This run uses the ASAP7 PDK with modified .lib files. The gates' delay, capacitance and power values were changed, so the results differ from those of the original ASAP7. The other PDK files (.lef, .gds, wire RC) are unchanged.

===== config.mk =====
export PLATFORM = asap7
export DESIGN_NAME = avg_mag_ctrl
export DESIGN_NICKNAME = d
export VERILOG_FILES = /design/src/rtl/avg_mag_ctrl.sv
export SDC_FILE = /design/constraint.sdc
export NUM_CORES = 1
export LEC_CHECK = 0
export BC_NLDM_LIB_FILES = /design/modified/asap7sc7p5t_AO_RVT_FF_nldm_211120.lib /design/modified/asap7sc7p5t_INVBUF_RVT_FF_nldm_220122.lib /design/modified/asap7sc7p5t_OA_RVT_FF_nldm_211120.lib /design/modified/asap7sc7p5t_SIMPLE_RVT_FF_nldm_211120.lib /design/modified/asap7sc7p5t_SEQ_RVT_FF_nldm_220123.lib
export BUFFER_PORTS_ARGS = -buffer_cell BUFx3_ASAP7_75t_R
export CAP_MARGIN = 20
export CORE_UTILIZATION = 30
export CORNER = BC
export CTS_BUF_LIST = BUFx8_ASAP7_75t_R BUFx16f_ASAP7_75t_R
export CTS_CLUSTER_DIAMETER = 15
export DETAILED_ROUTE_END_ITERATION = 6
export SYNTH_ARGS = -nofsm -noshare
export SYNTH_HDL_FRONTEND = slang
export SYNTH_SLANG_ARGS = --single-unit

===== constraint.sdc =====
# times in ps, capacitances in fF
create_clock -name clk -period 250 [get_ports clk]
set_input_delay 50 -clock clk [delete_from_list [all_inputs] [get_ports clk]]
set_output_delay 50 -clock clk [all_outputs]
set_load 2 [all_outputs]

===== src/rtl/avg_mag_ctrl.sv =====
// avg_mag_ctrl: sequences the LFSR load, frames avg_mag accumulation windows with clr_acc
// and captures each window result into a valid/ready register. Optional overrun flag: AVG_CTRL_OVR_EN.
module avg_mag_ctrl #(
  parameter int N_SYM_LOG2 = 7,
  parameter int LOAD_CYC   = 4,
  parameter int CAP_DLY    = 1
) (
  input  logic               clk,
  input  logic               reset,
  input  logic               sam_clk_en,
  input  logic               sym_clk_en,
  input  logic               start,
  input  logic               stop,
  input  logic signed [17:0] ref_lvl_in,
  input  logic signed [17:0] map_out_pwr_in,
  output logic               load,
  output logic               clr_acc,
  output logic signed [17:0] ref_lvl,
  output logic signed [17:0] map_out_pwr,
  output logic               res_valid,
  input  logic               res_ready,
  output logic               busy
`ifdef AVG_CTRL_OVR_EN
  ,
  output logic               overrun
`endif
);

  localparam int CW = ($clog2(LOAD_CYC + 1) > 3) ? $clog2(LOAD_CYC + 1) : 3;
  localparam logic [N_SYM_LOG2-1:0] SYM_TC    = '1;
  localparam logic [CW-1:0]         LOAD_LAST = CW'(LOAD_CYC);
  localparam logic [CW-1:0]         CAP_LAST  = CW'(CAP_DLY);

  typedef enum logic [2:0] {IDLE, LOAD_WAIT, LOAD, ACCUM, DUMP, CAPTURE} state_t;

  state_t                state;
  logic [N_SYM_LOG2-1:0] sym_cnt;
  logic [CW-1:0]         cnt;
  logic                  first;
  logic                  stop_pend;
  logic                  capture;

  // The first window after load is contaminated by the LFSR transient and is never reported.
  assign capture = (state == CAPTURE) && (cnt == CAP_LAST) && !first;

  always_ff @(posedge clk or posedge reset) begin
    if (reset) begin
      state       <= IDLE;
      sym_cnt     <= '0;
      cnt         <= '0;
      first       <= 1'b0;
      stop_pend   <= 1'b0;
      load        <= 1'b0;
      clr_acc     <= 1'b0;
      busy        <= 1'b0;
      res_valid   <= 1'b0;
      ref_lvl     <= '0;
      map_out_pwr <= '0;
    end else begin
      if (res_ready)
        res_valid <= 1'b0;
      if (capture) begin
        res_valid   <= 1'b1;
        ref_lvl     <= ref_lvl_in;
        map_out_pwr <= map_out_pwr_in;
      end

      // Symbols keep counting through DUMP/CAPTURE so consecutive windows have no gap.
      if (state == ACCUM || state == DUMP || state == CAPTURE) begin
        if (stop)
          stop_pend <= 1'b1;
        if (sym_clk_en)
          sym_cnt <= sym_cnt + 1'b1;
      end

      case (state)
        IDLE: begin
          if (start) begin
            state <= LOAD_WAIT;
            busy  <= 1'b1;
          end
        end
        LOAD_WAIT: begin
          if (stop) begin
            state <= IDLE;
            busy  <= 1'b0;
          end else if (sam_clk_en) begin
            state <= LOAD;
            load  <= 1'b1;
            cnt   <= CW'(1);
          end
        end
        LOAD: begin
          if (stop) begin
            state <= IDLE;
            busy  <= 1'b0;
            load  <= 1'b0;
          end else if (cnt == LOAD_LAST) begin
            state   <= ACCUM;
            load    <= 1'b0;
            sym_cnt <= '0;
            first   <= 1'b1;
          end else begin
            cnt <= cnt + 1'b1;
          end
        end
        ACCUM: begin
          if (sym_clk_en && sym_cnt == SYM_TC) begin
            state   <= DUMP;
            clr_acc <= 1'b1;
          end
        end
        DUMP: begin
          state   <= CAPTURE;
          clr_acc <= 1'b0;
          cnt     <= CW'(1);
        end
        CAPTURE: begin
          if (cnt == CAP_LAST) begin
            first <= 1'b0;
            if (stop_pend || stop) begin
              state     <= IDLE;
              busy      <= 1'b0;
              stop_pend <= 1'b0;
            end else begin
              state <= ACCUM;
            end
          end else begin
            cnt <= cnt + 1'b1;
          end
        end
        default: begin
          state   <= IDLE;
          busy    <= 1'b0;
          load    <= 1'b0;
          clr_acc <= 1'b0;
        end
      endcase
    end
  end

`ifdef AVG_CTRL_OVR_EN
  // Sticky until a new run starts; a capture coinciding with the accept is not an overrun.
  always_ff @(posedge clk or posedge reset) begin
    if (reset)
      overrun <= 1'b0;
    else if (state == IDLE && start)
      overrun <= 1'b0;
    else if (capture && res_valid && !res_ready)
      overrun <= 1'b1;
  end
`endif

endmodule


===== asap7_excerpts/config.mk =====
# Excerpt of asap7/config.mk
# The design's config.mk overrides what is set with ?=.
export DONT_USE_CELLS          = *x1p*_ASAP7* *xp*_ASAP7*
export DONT_USE_CELLS          += SDF* ICG*
export IO_PLACER_H             ?= M4
export IO_PLACER_V             ?= M5
export MIN_ROUTING_LAYER       ?= M2
export MIN_CLK_ROUTING_LAYER   ?= M4
export MAX_ROUTING_LAYER       ?= M7

===== asap7_excerpts/tech.lef =====
# Excerpt of asap7/lef/asap7_tech_1x_201209.lef
LAYER M1
  TYPE ROUTING ;
  DIRECTION VERTICAL ;
  PITCH 0.036 ;
  WIDTH 0.018 ;
END M1
LAYER M2
  TYPE ROUTING ;
  DIRECTION HORIZONTAL ;
  WIDTH 0.018 ;
  PITCH 0.045 0.036 ;
END M2
LAYER M3
  TYPE ROUTING ;
  DIRECTION VERTICAL ;
  PITCH 0.036 ;
  WIDTH 0.018 ;
END M3
LAYER M4
  TYPE ROUTING ;
  DIRECTION HORIZONTAL ;
  PITCH 0.048 ;
  WIDTH 0.024 ;
END M4
LAYER M5
  TYPE ROUTING ;
  DIRECTION VERTICAL ;
  PITCH 0.048 ;
  WIDTH 0.024 ;
END M5
LAYER M6
  TYPE ROUTING ;
  DIRECTION HORIZONTAL ;
  PITCH 0.064 ;
  WIDTH 0.032 ;
END M6
LAYER M7
  TYPE ROUTING ;
  DIRECTION VERTICAL ;
  PITCH 0.064 ;
  WIDTH 0.032 ;
  TYPE ROUTING ;
  DIRECTION VERTICAL ;
END M7
# Excerpt of asap7/lef/asap7sc7p5t_28_R_1x_220121a.lef
SITE asap7sc7p5t
  CLASS CORE ;
  SIZE 0.054 BY 0.270 ;
END asap7sc7p5t

===== asap7_excerpts/setRC.tcl =====
# Excerpt of asap7/setRC.tcl
# Resistance in kohm and capacitance in fF, per um of wire. Final timing uses extracted values instead.
set_layer_rc -layer M2 -resistance 4.62311E-02 -capacitance 1.84542E-01
set_layer_rc -layer M3 -resistance 3.63251E-02 -capacitance 1.53955E-01
set_layer_rc -layer M4 -resistance 2.03083E-02 -capacitance 1.89434E-01
set_layer_rc -layer M5 -resistance 1.93005E-02 -capacitance 1.71593E-01
set_layer_rc -layer M6 -resistance 1.18619E-02 -capacitance 1.76146E-01
set_layer_rc -layer M7 -resistance 1.25311E-02 -capacitance 1.47030E-01
set_wire_rc -signal -resistance 3.23151E-02 -capacitance 1.73323E-01
set_wire_rc -clock -resistance 5.13971E-02 -capacitance 1.44549E-01

===== asap7_excerpts/modified/cells.lib =====
/* Modified .lib (not the original ASAP7 values) */
/* An excerpt, not the whole library; the values are the modified ones that the flow read. Cells:
   for some kinds of gate, the type with the most instances after synthesis of the first run. It
   also covers part of the worst setup path after synthesis of the first run. Some of that path's
   arcs have their delay table, with only the index points near the path's slews and loads. The
   other tables are samples, cut to their first index points. Units and nominal conditions, the same
   in each file, are given once. Other cells, attributes and tables are omitted. */
/* /design/modified/asap7sc7p5t_AO_RVT_FF_nldm_211120.lib (modified) */
library (asap7sc7p5t_AO_RVT_FF_nldm_211120) {
  delay_model : table_lookup;
  capacitive_load_unit (1,ff);
  leakage_power_unit : "1pW";
  time_unit : "1ps";
  voltage_unit : "1V";
  input_threshold_pct_fall : 50;
  input_threshold_pct_rise : 50;
  nom_voltage : 0.77;
  output_threshold_pct_fall : 50;
  output_threshold_pct_rise : 50;
  slew_lower_threshold_pct_fall : 10;
  slew_lower_threshold_pct_rise : 10;
  slew_upper_threshold_pct_fall : 90;
  slew_upper_threshold_pct_rise : 90;
  lu_table_template (delay_template_7x7_x1) {
    variable_1 : input_net_transition;
    variable_2 : total_output_net_capacitance;
  }
  cell (AO21x1_ASAP7_75t_R) {
    area : 0.08748;
    leakage_power () {
      value : 182.894;
    }
    pin (Y) {
      direction : output;
      function : "(A1 * A2) + (B)";
      timing () {
        related_pin : "A1";
        timing_sense : positive_unate;
        timing_type : combinational;
        cell_rise (delay_template_7x7_x1) {
          index_1 ("5, 10, 20");
          index_2 ("0.72, 1.44");
          values ( \
            "11.9363, 14.1383", \
            "12.7862, 14.9918", \
            "14.1934, 16.4394" \
          );
        }
      }
    }
    pin (A1) {
      direction : input;
      capacitance : 0.582808;
      rise_capacitance : 0.582808;
      fall_capacitance : 0.574901;
    }
    pin (A2) {
      direction : input;
      capacitance : 0.596123;
      rise_capacitance : 0.596123;
      fall_capacitance : 0.595961;
    }
    pin (B) {
      direction : input;
      capacitance : 0.596395;
      rise_capacitance : 0.589209;
      fall_capacitance : 0.596395;
    }
  }
}
/* /design/modified/asap7sc7p5t_INVBUF_RVT_FF_nldm_220122.lib (modified) */
library (asap7sc7p5t_INVBUF_RVT_FF_nldm_211120) {
  lu_table_template (delay_template_7x7_x1) {
    variable_1 : input_net_transition;
    variable_2 : total_output_net_capacitance;
  }
  cell (BUFx2_ASAP7_75t_R) {
    area : 0.0729;
    leakage_power () {
      value : 205.269;
    }
    pin (Y) {
      direction : output;
      function : "A";
      timing () {
        related_pin : "A";
        timing_sense : positive_unate;
        timing_type : combinational;
        cell_rise (delay_template_7x7_x1) {
          index_1 ("5, 10, 20");
          index_2 ("1.44, 2.88, 5.76");
          values ( \
            "13.988, 16.5089, 20.9791", \
            "15.6688, 18.1833, 22.6562", \
            "18.6474, 21.1462, 25.6078" \
          );
        }
      }
    }
    pin (A) {
      direction : input;
      capacitance : 0.490486;
      rise_capacitance : 0.490486;
      fall_capacitance : 0.4902;
    }
  }
  cell (INVx1_ASAP7_75t_R) {
    area : 0.04374;
    leakage_power () {
      value : 49.5766;
    }
    pin (Y) {
      direction : output;
      function : "!A";
      timing () {
        related_pin : "A";
        timing_sense : negative_unate;
        timing_type : combinational;
        cell_rise (delay_template_7x7_x1) {
          index_1 ("5, 10");
          index_2 ("0.72, 1.44, 2.88");
          values ( \
            "4.63325, 6.39499, 9.84474", \
            "5.95176, 7.89517, 11.3294" \
          );
        }
      }
    }
    pin (A) {
      direction : input;
      capacitance : 0.731576;
      rise_capacitance : 0.731535;
      fall_capacitance : 0.731576;
    }
  }
}
/* /design/modified/asap7sc7p5t_OA_RVT_FF_nldm_211120.lib (modified) */
library (asap7sc7p5t_OA_RVT_FF_nldm_211120) {
  lu_table_template (delay_template_7x7_x1) {
    variable_1 : input_net_transition;
    variable_2 : total_output_net_capacitance;
  }
  power_lut_template (power_template_7x7_x1) {
    variable_1 : input_transition_time;
    variable_2 : total_output_net_capacitance;
  }
  cell (OA21x2_ASAP7_75t_R) {
    area : 0.10206;
    leakage_power () {
      value : 189.429;
    }
    pin (Y) {
      direction : output;
      function : "(A1 * B) + (A2 * B)";
      timing () {
        related_pin : "A1";
        timing_sense : positive_unate;
        timing_type : combinational;
        cell_fall (delay_template_7x7_x1) {
          index_1 ("20, 40");
          index_2 ("1.44, 2.88");
          values ( \
            "33.8253, 37.9549", \
            "39.6306, 43.8943" \
          );
        }
      }
      internal_power () {
        related_pin : "B";
        when : "(!A1 * A2)";
        rise_power (power_template_7x7_x1) {
          index_1 ("5, 10");
          index_2 ("1.44, 2.88");
          values ( \
            "0.196779, 0.205885", \
            "0.191432, 0.199934" \
          );
        }
      }
    }
    pin (A1) {
      direction : input;
      capacitance : 0.636908;
      rise_capacitance : 0.628424;
      fall_capacitance : 0.636908;
    }
    pin (A2) {
      direction : input;
      capacitance : 0.667945;
      rise_capacitance : 0.667945;
      fall_capacitance : 0.667874;
    }
    pin (B) {
      direction : input;
      capacitance : 0.655411;
      rise_capacitance : 0.655411;
      fall_capacitance : 0.64813;
    }
  }
}
/* /design/modified/asap7sc7p5t_SIMPLE_RVT_FF_nldm_211120.lib (modified) */
library (asap7sc7p5t_SIMPLE_RVT_FF_nldm_250407) {
  lu_table_template (delay_template_7x7) {
    variable_1 : input_net_transition;
    variable_2 : total_output_net_capacitance;
  }
  power_lut_template (power_template_7x7) {
    variable_1 : input_transition_time;
    variable_2 : total_output_net_capacitance;
  }
  cell (AND2x2_ASAP7_75t_R) {
    area : 0.08748;
    pin (Y) {
      direction : output;
      function : "(A * B)";
      timing () {
        related_pin : "B";
        timing_sense : positive_unate;
        timing_type : combinational;
        cell_fall (delay_template_7x7) {
          index_1 ("10, 20, 40, 80");
          index_2 ("1.44, 2.88, 5.76");
          values ( \
            "19.3087, 22.0905, 26.8321", \
            "23.2743, 26.0371, 30.7996", \
            "29.2387, 32.1763, 37.059", \
            "37.6712, 40.8368, 45.9739" \
          );
        }
      }
    }
    pin (A) {
      direction : input;
      capacitance : 0.644701;
      rise_capacitance : 0.644701;
      fall_capacitance : 0.631829;
    }
    pin (B) {
      direction : input;
      capacitance : 0.657793;
      rise_capacitance : 0.656798;
      fall_capacitance : 0.657793;
    }
  }
  cell (AND3x1_ASAP7_75t_R) {
    area : 0.08748;
    cell_leakage_power : 95.4338;
    leakage_power () {
      value : 95.4338;
    }
    pin (Y) {
      direction : output;
      function : "(A * B * C)";
    }
    pin (A) {
      direction : input;
      capacitance : 0.744787;
      rise_capacitance : 0.743761;
      fall_capacitance : 0.744787;
    }
    pin (B) {
      direction : input;
      capacitance : 0.69819;
      rise_capacitance : 0.69819;
      fall_capacitance : 0.685455;
    }
    pin (C) {
      direction : input;
      capacitance : 0.735775;
      rise_capacitance : 0.735775;
      fall_capacitance : 0.722165;
    }
  }
  cell (NAND2x1_ASAP7_75t_R) {
    area : 0.08748;
    cell_leakage_power : 135.092;
    leakage_power () {
      value : 135.092;
    }
    pin (Y) {
      direction : output;
      function : "(!A) + (!B)";
      timing () {
        related_pin : "A";
        timing_sense : negative_unate;
        timing_type : combinational;
        cell_rise (delay_template_7x7) {
          index_1 ("5, 10");
          index_2 ("0.72, 1.44, 2.88");
          values ( \
            "10.0039, 12.5868, 17.6076", \
            "12.1182, 14.7166, 19.7716" \
          );
        }
      }
      internal_power () {
        related_pin : "B";
        rise_power (power_template_7x7) {
          index_1 ("5, 10, 20");
          index_2 ("0.72, 1.44, 2.88");
          values ( \
            "0.220143, 0.240688, 0.259485", \
            "0.200784, 0.218608, 0.23934", \
            "0.193939, 0.204603, 0.218908" \
          );
        }
      }
    }
    pin (A) {
      direction : input;
      capacitance : 0.906343;
      rise_capacitance : 0.906343;
      fall_capacitance : 0.87806;
    }
    pin (B) {
      direction : input;
      capacitance : 0.907662;
      rise_capacitance : 0.90631;
      fall_capacitance : 0.907662;
    }
  }
  cell (NOR2x1_ASAP7_75t_R) {
    area : 0.08748;
    cell_leakage_power : 129.362;
    leakage_power () {
      value : 129.362;
    }
    pin (Y) {
      direction : output;
      function : "(!A * !B)";
      timing () {
        related_pin : "A";
        timing_sense : negative_unate;
        timing_type : combinational;
        cell_rise (delay_template_7x7) {
          index_1 ("5, 10, 20");
          index_2 ("0.72, 1.44, 2.88");
          values ( \
            "6.52121, 8.33682, 11.8879", \
            "7.69256, 9.56612, 13.135", \
            "9.20163, 11.4354, 15.401" \
          );
        }
      }
    }
    pin (A) {
      direction : input;
      capacitance : 0.838869;
      rise_capacitance : 0.810618;
      fall_capacitance : 0.838869;
    }
    pin (B) {
      direction : input;
      capacitance : 0.850226;
      rise_capacitance : 0.850226;
      fall_capacitance : 0.848717;
    }
  }
  cell (OR3x1_ASAP7_75t_R) {
    area : 0.08748;
    cell_leakage_power : 131.052;
    leakage_power () {
      value : 131.052;
    }
    pin (Y) {
      direction : output;
      function : "(A) + (B) + (C)";
    }
    pin (A) {
      direction : input;
      capacitance : 0.555641;
      rise_capacitance : 0.555641;
      fall_capacitance : 0.554597;
    }
    pin (B) {
      direction : input;
      capacitance : 0.521209;
      rise_capacitance : 0.511241;
      fall_capacitance : 0.521209;
    }
    pin (C) {
      direction : input;
      capacitance : 0.549328;
      rise_capacitance : 0.538189;
      fall_capacitance : 0.549328;
    }
  }
  cell (OR4x1_ASAP7_75t_R) {
    area : 0.10206;
    pin (Y) {
      direction : output;
      function : "(A) + (B) + (C) + (D)";
      timing () {
        related_pin : "D";
        timing_sense : positive_unate;
        timing_type : combinational;
        cell_fall (delay_template_7x7) {
          index_1 ("5, 10");
          index_2 ("0.72, 1.44");
          values ( \
            "42.5473, 47.353", \
            "43.8749, 48.6772" \
          );
        }
      }
    }
    pin (A) {
      direction : input;
      capacitance : 0.558391;
      rise_capacitance : 0.558391;
      fall_capacitance : 0.557073;
    }
    pin (B) {
      direction : input;
      capacitance : 0.521598;
      rise_capacitance : 0.511822;
      fall_capacitance : 0.521598;
    }
    pin (C) {
      direction : input;
      capacitance : 0.520484;
      rise_capacitance : 0.509716;
      fall_capacitance : 0.520484;
    }
    pin (D) {
      direction : input;
      capacitance : 0.535877;
      rise_capacitance : 0.52417;
      fall_capacitance : 0.535877;
    }
  }
  cell (TIEHIx1_ASAP7_75t_R) {
    area : 0.04374;
    cell_leakage_power : 1.15025;
    leakage_power () {
      value : 1.15025;
    }
    pin (H) {
      direction : output;
      function : "1";
    }
  }
  cell (XNOR2x2_ASAP7_75t_R) {
    area : 0.16038;
    cell_leakage_power : 355.039;
    leakage_power () {
      value : 355.039;
    }
    pin (Y) {
      direction : output;
      function : "(A * B) + (!A * !B)";
      timing () {
        related_pin : "A";
        timing_sense : non_unate;
        timing_type : combinational;
        cell_rise (delay_template_7x7) {
          index_1 ("5, 10, 20");
          index_2 ("1.44, 2.88");
          values ( \
            "19.2838, 21.3925", \
            "20.3584, 22.4721", \
            "22.239, 24.35" \
          );
        }
      }
    }
    pin (A) {
      direction : input;
      capacitance : 1.10388;
      rise_capacitance : 1.09735;
      fall_capacitance : 1.10388;
    }
    pin (B) {
      direction : input;
      capacitance : 1.03463;
      rise_capacitance : 1.03463;
      fall_capacitance : 0.936581;
    }
  }
}
/* /design/modified/asap7sc7p5t_SEQ_RVT_FF_nldm_220123.lib (modified) */
library (asap7sc7p5t_SEQ_RVT_FF_nldm_220123) {
  lu_table_template (delay_template_7x7) {
    variable_1 : input_net_transition;
    variable_2 : total_output_net_capacitance;
  }
  power_lut_template (passive_power_template_7x1) {
    variable_1 : input_transition_time;
  }
  cell (DFFASRHQNx1_ASAP7_75t_R) {
    area : 0.37908;
    leakage_power () {
      value : 244.059;
    }
    pin (QN) {
      direction : output;
      function : "IQN";
      timing () {
        related_pin : "CLK";
        timing_sense : non_unate;
        timing_type : rising_edge;
        cell_fall (delay_template_7x7) {
          index_1 ("5, 10, 20");
          index_2 ("1.44, 2.88, 5.76");
          values ( \
            "46.1024, 53.3025, 64.2845", \
            "47.8548, 55.0557, 66.0344", \
            "51.0422, 58.253, 69.2322" \
          );
        }
      }
    }
    pin (CLK) {
      direction : input;
      capacitance : 0.543404;
      rise_capacitance : 0.543404;
      fall_capacitance : 0.543195;
      internal_power () {
        when : "(!D * !RESETN * !SETN * !QN)";
        rise_power (passive_power_template_7x1) {
          index_1 ("5, 10");
          values ( \
            "0.31443, 0.30988" \
          );
        }
      }
    }
    pin (D) {
      direction : input;
      capacitance : 0.673303;
      rise_capacitance : 0.673303;
      fall_capacitance : 0.670152;
    }
    pin (RESETN) {
      direction : input;
      capacitance : 0.867142;
      rise_capacitance : 0.867142;
      fall_capacitance : 0.864327;
    }
    pin (SETN) {
      direction : input;
      capacitance : 1.25762;
      rise_capacitance : 1.25508;
      fall_capacitance : 1.25762;
    }
    ff (IQN,IQNN) {
      clear : "!SETN";
      clocked_on : "CLK";
      next_state : "!D";
      preset : "!RESETN";
    }
  }
}

# results with the modified .lib
The excerpt's cells in the synthesized netlist of the first run
{"cell": "DFFASRHQNx1", "n": 55, "total_area_um2": 20.849}
{"cell": "INVx1", "n": 55, "total_area_um2": 2.406}
{"cell": "OA21x2", "n": 39, "total_area_um2": 3.980}
{"cell": "NAND2x1", "n": 39, "total_area_um2": 3.412}
{"cell": "AO21x1", "n": 15, "total_area_um2": 1.312}
{"cell": "AND3x1", "n": 11, "total_area_um2": 0.962}
{"cell": "OR3x1", "n": 11, "total_area_um2": 0.962}
{"cell": "AND2x2", "n": 9, "total_area_um2": 0.787}
{"cell": "BUFx2", "n": 8, "total_area_um2": 0.583}
{"cell": "OR4x1", "n": 5, "total_area_um2": 0.510}
{"cell": "NOR2x1", "n": 5, "total_area_um2": 0.437}
{"cell": "XNOR2x2", "n": 3, "total_area_um2": 0.481}
{"cell": "TIEHIx1", "n": 1, "total_area_um2": 0.044}
{"cell": "types not in the excerpt (14)", "n": 32, "total_area_um2": 3.747}
{"cell": "total", "n": 288, "total_area_um2": 40.474}

Worst setup path after synthesis of the first run, arc by arc
OpenSTA, ideal clock, no wires.
{"block": "synth_launch", "kind": "register -> register", "launch_clock_arrival_ps": 0.0}
{"cell": "DFFASRHQNx1", "arc": "CLK to QN", "edge_in_out": "rise to fall", "input_transition_ps": 0.0, "fanout": 5, "output_load_fF": 3.59, "cell_delay_ps": 54.3, "t_out_ps": 54.3}
{"cell": "OR3x1", "arc": "A to Y", "edge_in_out": "fall to fall", "input_transition_ps": 34.4, "fanout": 1, "output_load_fF": 0.48, "cell_delay_ps": 40.8, "t_out_ps": 95.0}
{"cell": "OR5x1", "arc": "E to Y", "edge_in_out": "fall to fall", "input_transition_ps": 13.3, "fanout": 3, "output_load_fF": 2.05, "cell_delay_ps": 63.8, "t_out_ps": 158.8}
{"cell": "AND2x2", "arc": "B to Y", "edge_in_out": "fall to fall", "input_transition_ps": 31.1, "fanout": 1, "output_load_fF": 0.54, "cell_delay_ps": 24.8, "t_out_ps": 183.6}
{"cell": "OR4x1", "arc": "D to Y", "edge_in_out": "fall to fall", "input_transition_ps": 7.2, "fanout": 2, "output_load_fF": 1.27, "cell_delay_ps": 46.8, "t_out_ps": 230.4}
{"cell": "OA21x2", "arc": "A1 to Y", "edge_in_out": "fall to fall", "input_transition_ps": 21.4, "fanout": 1, "output_load_fF": 0.67, "cell_delay_ps": 32.0, "t_out_ps": 262.4}
{"block": "synth_path_end", "arrival_ps": 262.4, "required_time_ps": 242.8, "slack_ps": -19.6}

# results with the modified .lib
==> metrics.yaml, run 1 <==
yosys:
  yosysTopAreaCell: "DFFASRHQNx1"
  synthCells: 288
  synth_top_area_share_pct: 51.51
  mappedNetlistArea_sq_um: 40.47
  ys.flop_type: "DFFASRHQNx1"
  ys_ff_latch: 55
  synth_commonest_cells: "55 x DFFASRHQNx1, 55 x INVx1, 39 x NAND2x1, 39 x OA21x2, 15 x AO21x1"
  yosys-top-cells-area: "DFFASRHQNx1 52%, OA21x2 9.8%, NAND2x1 8.4%, INVx1 5.9%, AO21x1 3.2%"
  synth_cell_types: 27
  syn_area_per_cell_sq_um: 0.1405
  yosysSeqAreaShare_pct: 51.51
  yosys_warnings: 1
  ys_async_sr_fraction_pct: 100.0
clocking:
  cts.sinks: 55
  cts_hold_buf: 0
  clock-root-buffer: "BUFx8"
  clk_pin_slew_ps: 15
  insertion_delay_ps: 40
  clockBufferDepth: 2
  cts_tree: "done"
  cts-buffers-inserted: 5
  htree_levels: 2
cells_and_area:
  drive_gt1_share_pct: 44.95
  fill_cells: 674
  area_delta_synth_final_pct: 44.56
  nets: 509
  instances_no_fill: 549
  diodes: 0
  stdcell_area_sq_um: 58.51
pwr:
  combPwrFrac_pct: 48.0
  p_per_area_nw_per_um2: 16560
  leakage_uw: 0.07050
  vdd_ir_drop_max_mv: 5.169
  p_clk_share_pct: 17.2
  p_seq_share_pct: 34.8
  p_int_uw: 582.3
  swShare_pct: 39.90
  netSwitchingPower_uw: 386.6
global_route:
  grt_util_all_layers_pct: 5.661
  grt_pass1_vias: 2786
  grt_first_pass_wirelength_um: 1346
  grt-ovfl-total: 0
  grt_max_degree: 56
placement:
  gp_congestion: 0.5433
  post_dp_cell_area_sq_um: 54.12
  port_buffers: 82
  dp_hpwl_um: 622.4
  dp_cells: 523
sta:
  slew_violations: 0
  timing_hold_violations_final: 0
  rsz0062_at_grt: "yes"
  slew_headroom_pct: 51.27
  tightest_slew_ps: 155.9
  fmax_ghz: 3.891
  clock_skew_ps: 1.889
  setup_viol: 34
  fin_crit_ps: 257.0
  final.period_utilization_pct: 102.8
  setup_slack_ps: -6.983
drt:
  vias_per_cell: 5.654
  drtIter0Drc: 53
  top_layer_used: "M5"
  m4_length_um: 96
  wire_per_inst_um: 1.554
  drt-m2-wl_um: 361
  wl_m3_um: 360
  vias: 3104
  firstDrtPassIters: 2
  wl_um: 853
  drc: 0
  final_antenna_net_count: 0
setup_path:
  crit_path_start_kind: "flip-flop"
  crit_path_max_incr_delay_ps: 63
  critical_path_class: "flip-flop to flip-flop"
  critical_path_arrival_ps: 283
  path_buf_inv: 3
  crit_family: "simple AND/OR/NAND/NOR gates"
  crit_path_end_kind: "flip-flop"
  cp.required_ps: 276
  crit_path_cell_trace: "INVx1 -> OR3x1 -> OR3x4 -> BUFx6f -> BUFx12f -> NAND2x1 -> OA21x2"
  slowest_stage: "OR3x4"
  cp_max_fo: 8
job:
  maxCapViolations: 0
floorplanning:
  rows: 42
  initial_core_util_pct: 30.89
  die_y_um: 13.62
  dieArea_sq_um: 185.4
  io_pins: 83
  core_area_sq_um: 131.0
  die_x_um: 13.62
outcome:
  violations: "negative setup slack"
  outcome: "finished, violations left"
min_path:
  min_path_type: "input port to flip-flop"
==> layout make-up <==
cell class / count / area, sq um / share of cell area (%)
tie cells: 55 / 2.406 / 4.112
inverters: 55 / 2.420 / 4.137
clock buffers: 5 / 0.8748 / 1.495
flip-flops and latches: 55 / 20.85 / 35.63
repair buffers: 130 / 12.39 / 21.18
multi-input cells: 164 / 17.03 / 29.11
clock inverters: 1 / 0.08748 / 0.1495
well taps: 84 / 2.449 / 4.186
==> power groups by stage <==
stage,clock [uW],sequential (uW),combinational [uW]
after CTS,175,336,453
final,167,337,465
after global placement,0,341,438
after detailed placement,0,342,440
after global routing,183,340,490
after floorplan,0,353,317
==> layout by cell type, fill, tap and decap left out, types with 4 or more instances in the layout <==
cell	netlist	routed
BUFx3	5	116
AO21x1	15	15
AND3x1	11	11
BUFx6f	0	7
OR4x1	5	5
TIEHIx1	1	55
AOI21x1	4	4
DFFASRHQNx1	55	55
OAI21x1	5	5
NAND2x1	39	25
AND2x2	9	9
INVx1	55	54
OA21x2	39	39
NOR2x1	5	5
OR3x1	11	9
BUFx8	0	5
NAND2x2	0	14
==> routing by layer <==
layer	vias to the layer above	GRT usage, %
M7	-	0
M2	1679	14.35
M6	0	0
M4	36	2.384
M3	173	9.586
M5	0	1.805
M1	1216	-
==> logic make-up after synthesis <==
family,after synthesis,synth area share [%]
AND/OR/NAND/NOR,94,21.72
buffers and inverters,68,8.465
AO/OA/AOI/OAI,66,16.61
flip-flops,55,51.51
XOR/XNOR,4,1.585
other,1,0.1081
==> state kept, by name (all words and copies together), names as in the netlist <==
signal,flops
cnt,3
busy,1
res_valid,1
map_out_pwr,18
load,1
stop_pend,1
state,3
sym_cnt,7
first,1
ref_lvl,18
clr_acc,1
==> metrics by stage <==
step	hold slack (ps)	setup slack [ps]	util (%)	power [uW]	setup TNS, ps
floorplan	42.39	-13.05	-	669.8	-35.87
global placement	43.94	-5.024	41.30	778.5	-43.45
detailed placement	44.09	-7.121	41.30	782.0	-185.2
CTS	16.03	-7.678	43.52	964.1	-230.5
global route	15.32	-14.03	44.65	1013	-387.4
finish	17.07	-6.983	44.65	969.0	-166.3
==> timing repair <==
action | CTS | global route
setup buffers | 10 | 5
gates cloned | 4 | 1
resized for setup | 13 | 20
endpoints found under the setup margin | 37 | 42
pin swaps | 3 | 6
==> worst paths after layout <==
path                            from              end  slack [ps]  depth (start not counted)
min                        res_ready        res_valid          17                          2
max in group asynchronous      reset             load         172                          3
min in group asynchronous      reset  map_out_pwr[14]          39                          3
min reg2reg                    first            first          44                          1
max                           cnt[2]      ref_lvl[16]          -7                          7
max reg2reg                   cnt[2]      ref_lvl[16]          -7                          7
(Power assumes the default switching activity.)
==> inputs of run 2 (changes only) <==
- clock period: 250 -> 220 ps (I/O delays scaled with it)
# results with the modified .lib
==> run 2 against run 1 <==
  * The run still ends with negative setup slack unresolved
  * Register-to-register slack lost 30 ps
  * First-iteration DRC count grew 1.9%
  * Global-route usage grew 0.47 points
  * Via count grew 5.0%
  * Power grew 32%
  * Sequential share of layout area shrank 3.3 points
  * Combinational power grew 45%
  * Count of clock-buffer cells in the layout grew 1
  * Critical path depth is the same
  * Setup slack lost 30 ps
  * Final area grew 10%
  * Largest power group unchanged
  * Highest routed layer unchanged
==> metrics.yaml, run 2 (same netlist as run 1, synthesis figures left out) <==
outcome:
  outcome: "finished, violations left"
  violations: "negative setup slack"
sta:
  fin_crit_ps: 257.2
  setup_tns_ps: -1386
  setup_slack_ps: -37.18
  timing_hold_violations_final: 0
  final.period_utilization_pct: 116.9
  rsz0062_at_grt: "yes"
  fmax_ghz: 3.888
  clock_skew_ps: 3.033
  tightest_slew_ps: 81.17
  slew_violations: 0
  timing.hold.ws_ps: 8.451
  setup_viol: 46
  slew_headroom_pct: 74.64
global_route:
  m4_usage_pct: 2.252
  grt_first_pass_wirelength_um: 1463
  grt-ovfl-total: 0
  gr-max-usage-layer: "M2"
  grt_pass1_vias: 3068
  grt_util_all_layers_pct: 6.134
  grt_util_m3_pct: 11.51
  grtUsagem2_pct: 14.61
  grt_max_degree: 30
drt:
  wl_um: 921
  vias_per_cell: 5.580
  vias: 3259
  drc: 0
  firstDrtPassIters: 2
  final_antenna_net_count: 0
  wire_per_inst_um: 1.577
  drtIter0Drc: 54
setup_path:
  cp.required_ps: 247
  cp_max_fo: 13
  rrSetupSlack_ps: -37
  critical_path_class: "flip-flop to flip-flop"
  crit_path_start_kind: "flip-flop"
  reg2reg_to: "ref_lvl[10]"
  rr_worst_depth: 7
  crit_path_end_kind: "flip-flop"
  cp-startpoint: "state[1]"
  worstReg2RegStart: "state[1]"
  critical_path_arrival_ps: 285
placement:
  port_buffers: 82
  dp_cells: 543
  gp_congestion: 0.5706
  pre_cts_ws_ps: -36.48
  dp_hpwl_um: 673.7
floorplanning:
  initial_core_util_pct: 30.89
  io_pins: 83
  die_x_um: 13.62
  rows: 42
  core_area_sq_um: 131.0
  die_y_um: 13.62
  dieArea_sq_um: 185.4
min_path:
  hold_depth: 2
  hp-start: "res_ready"
  hold_end: "res_valid"
  min_path_type: "input port to flip-flop"
clocking:
  cts_hold_buf: 0
  insertion_delay_ps: 42
  cts-buffers-inserted: 5
  clk_pin_slew_ps: 18
  htree_levels: 2
  cts.sinks: 55
  clock-root-buffer: "BUFx8"
  clockBufferDepth: 2
  cts_tree: "done"
cells_and_area:
  mostFrequentLayoutCell: "BUFx3"
  reg_top3: "map_out_pwr x18, ref_lvl x18, sym_cnt x7"
  diodes: 0
  drive_gt1_share_pct: 55.40
  area_delta_synth_final_pct: 59.11
  final_cell_mix: "140 x BUFx3, 55 x DFFASRHQNx1, 55 x TIEHIx1, 52 x INVx1, 39 x OA21x2"
  nets: 542
  instances_no_fill: 584
pwr:
  leakage_uw: 0.08422
  finalPower_uw: 1279
  p_per_area_nw_per_um2: 19860
  vdd_ir_drop_max_mv: 4.960
job:
  maxCapViolations: 0
==> run 2: per-layer routing <==
metal / routed length, um / vias to the layer above / part of all wire (%)
M3: 425 / 200 / 46
M7: 0 / - / 0
M2: 351 / 1733 / 38
M5: 39 / 0 / 4.2
M1: - / 1283 / -
M4: 104 / 43 / 11
M6: 0 / 0 / 0
==> run 2: layout make-up <==
cell class / count / area [sq um]
tap: 84 / 2.449
clock buffer: 6 / 1.050
tie: 55 / 2.406
inverter: 55 / 2.464
fill: 653 / 66.65
clock inverter: 2 / 0.1895
timing repair buffer: 163 / 16.05
multi-input combinational: 164 / 18.94
sequential: 55 / 20.85
==> run 2: power by group <==
| part | internal, uW | leakage [uW] | switching, uW | total [uW] |
|---|---|---|---|---|
| combinational | 351 | 0.0744 | 325 | 676 |
| sequential | 341 | 0.00744 | 42.4 | 383 |
| clock | 83.5 | 0.00238 | 136 | 219 |
==> run 2: worst max path at each step <==
stage / to / depth (start not counted)
after global routing: ref_lvl[5] / 7
final: ref_lvl[10] / 7
after floorplan: clr_acc / 5
after detailed placement: state[1] / 5
after CTS: map_out_pwr[10] / 7
after global placement: ref_lvl[15] / 6
==> run 2: repair_timing <==
action                     CTS  global route
setup endpoints to repair   51            53
pin swaps                   36            25
gates cloned                 5             1
resized for setup           24            22
setup buffers               17            14
==> run 2: stage by stage <==
step / util (%) / instance area [sq um]
5_1_grt: 49.14 / 64.40
6_report: 49.14 / 64.40
4_1_cts: 47.82 / 62.66
3_3_place_gp: 44.48 / 58.29
2_1_floorplan: - / 46.07
3_5_place_dp: 44.48 / 58.29
==> run 2: critical path, cell delays in order, from the launching register on <==
cell and delay [ps]:
DFFASRHQNx1 54, INVx2 7, OR3x1 36, OR3x4 62, BUFx6f 22, BUFx12f 19
NAND2x2 11, OA21x2 29
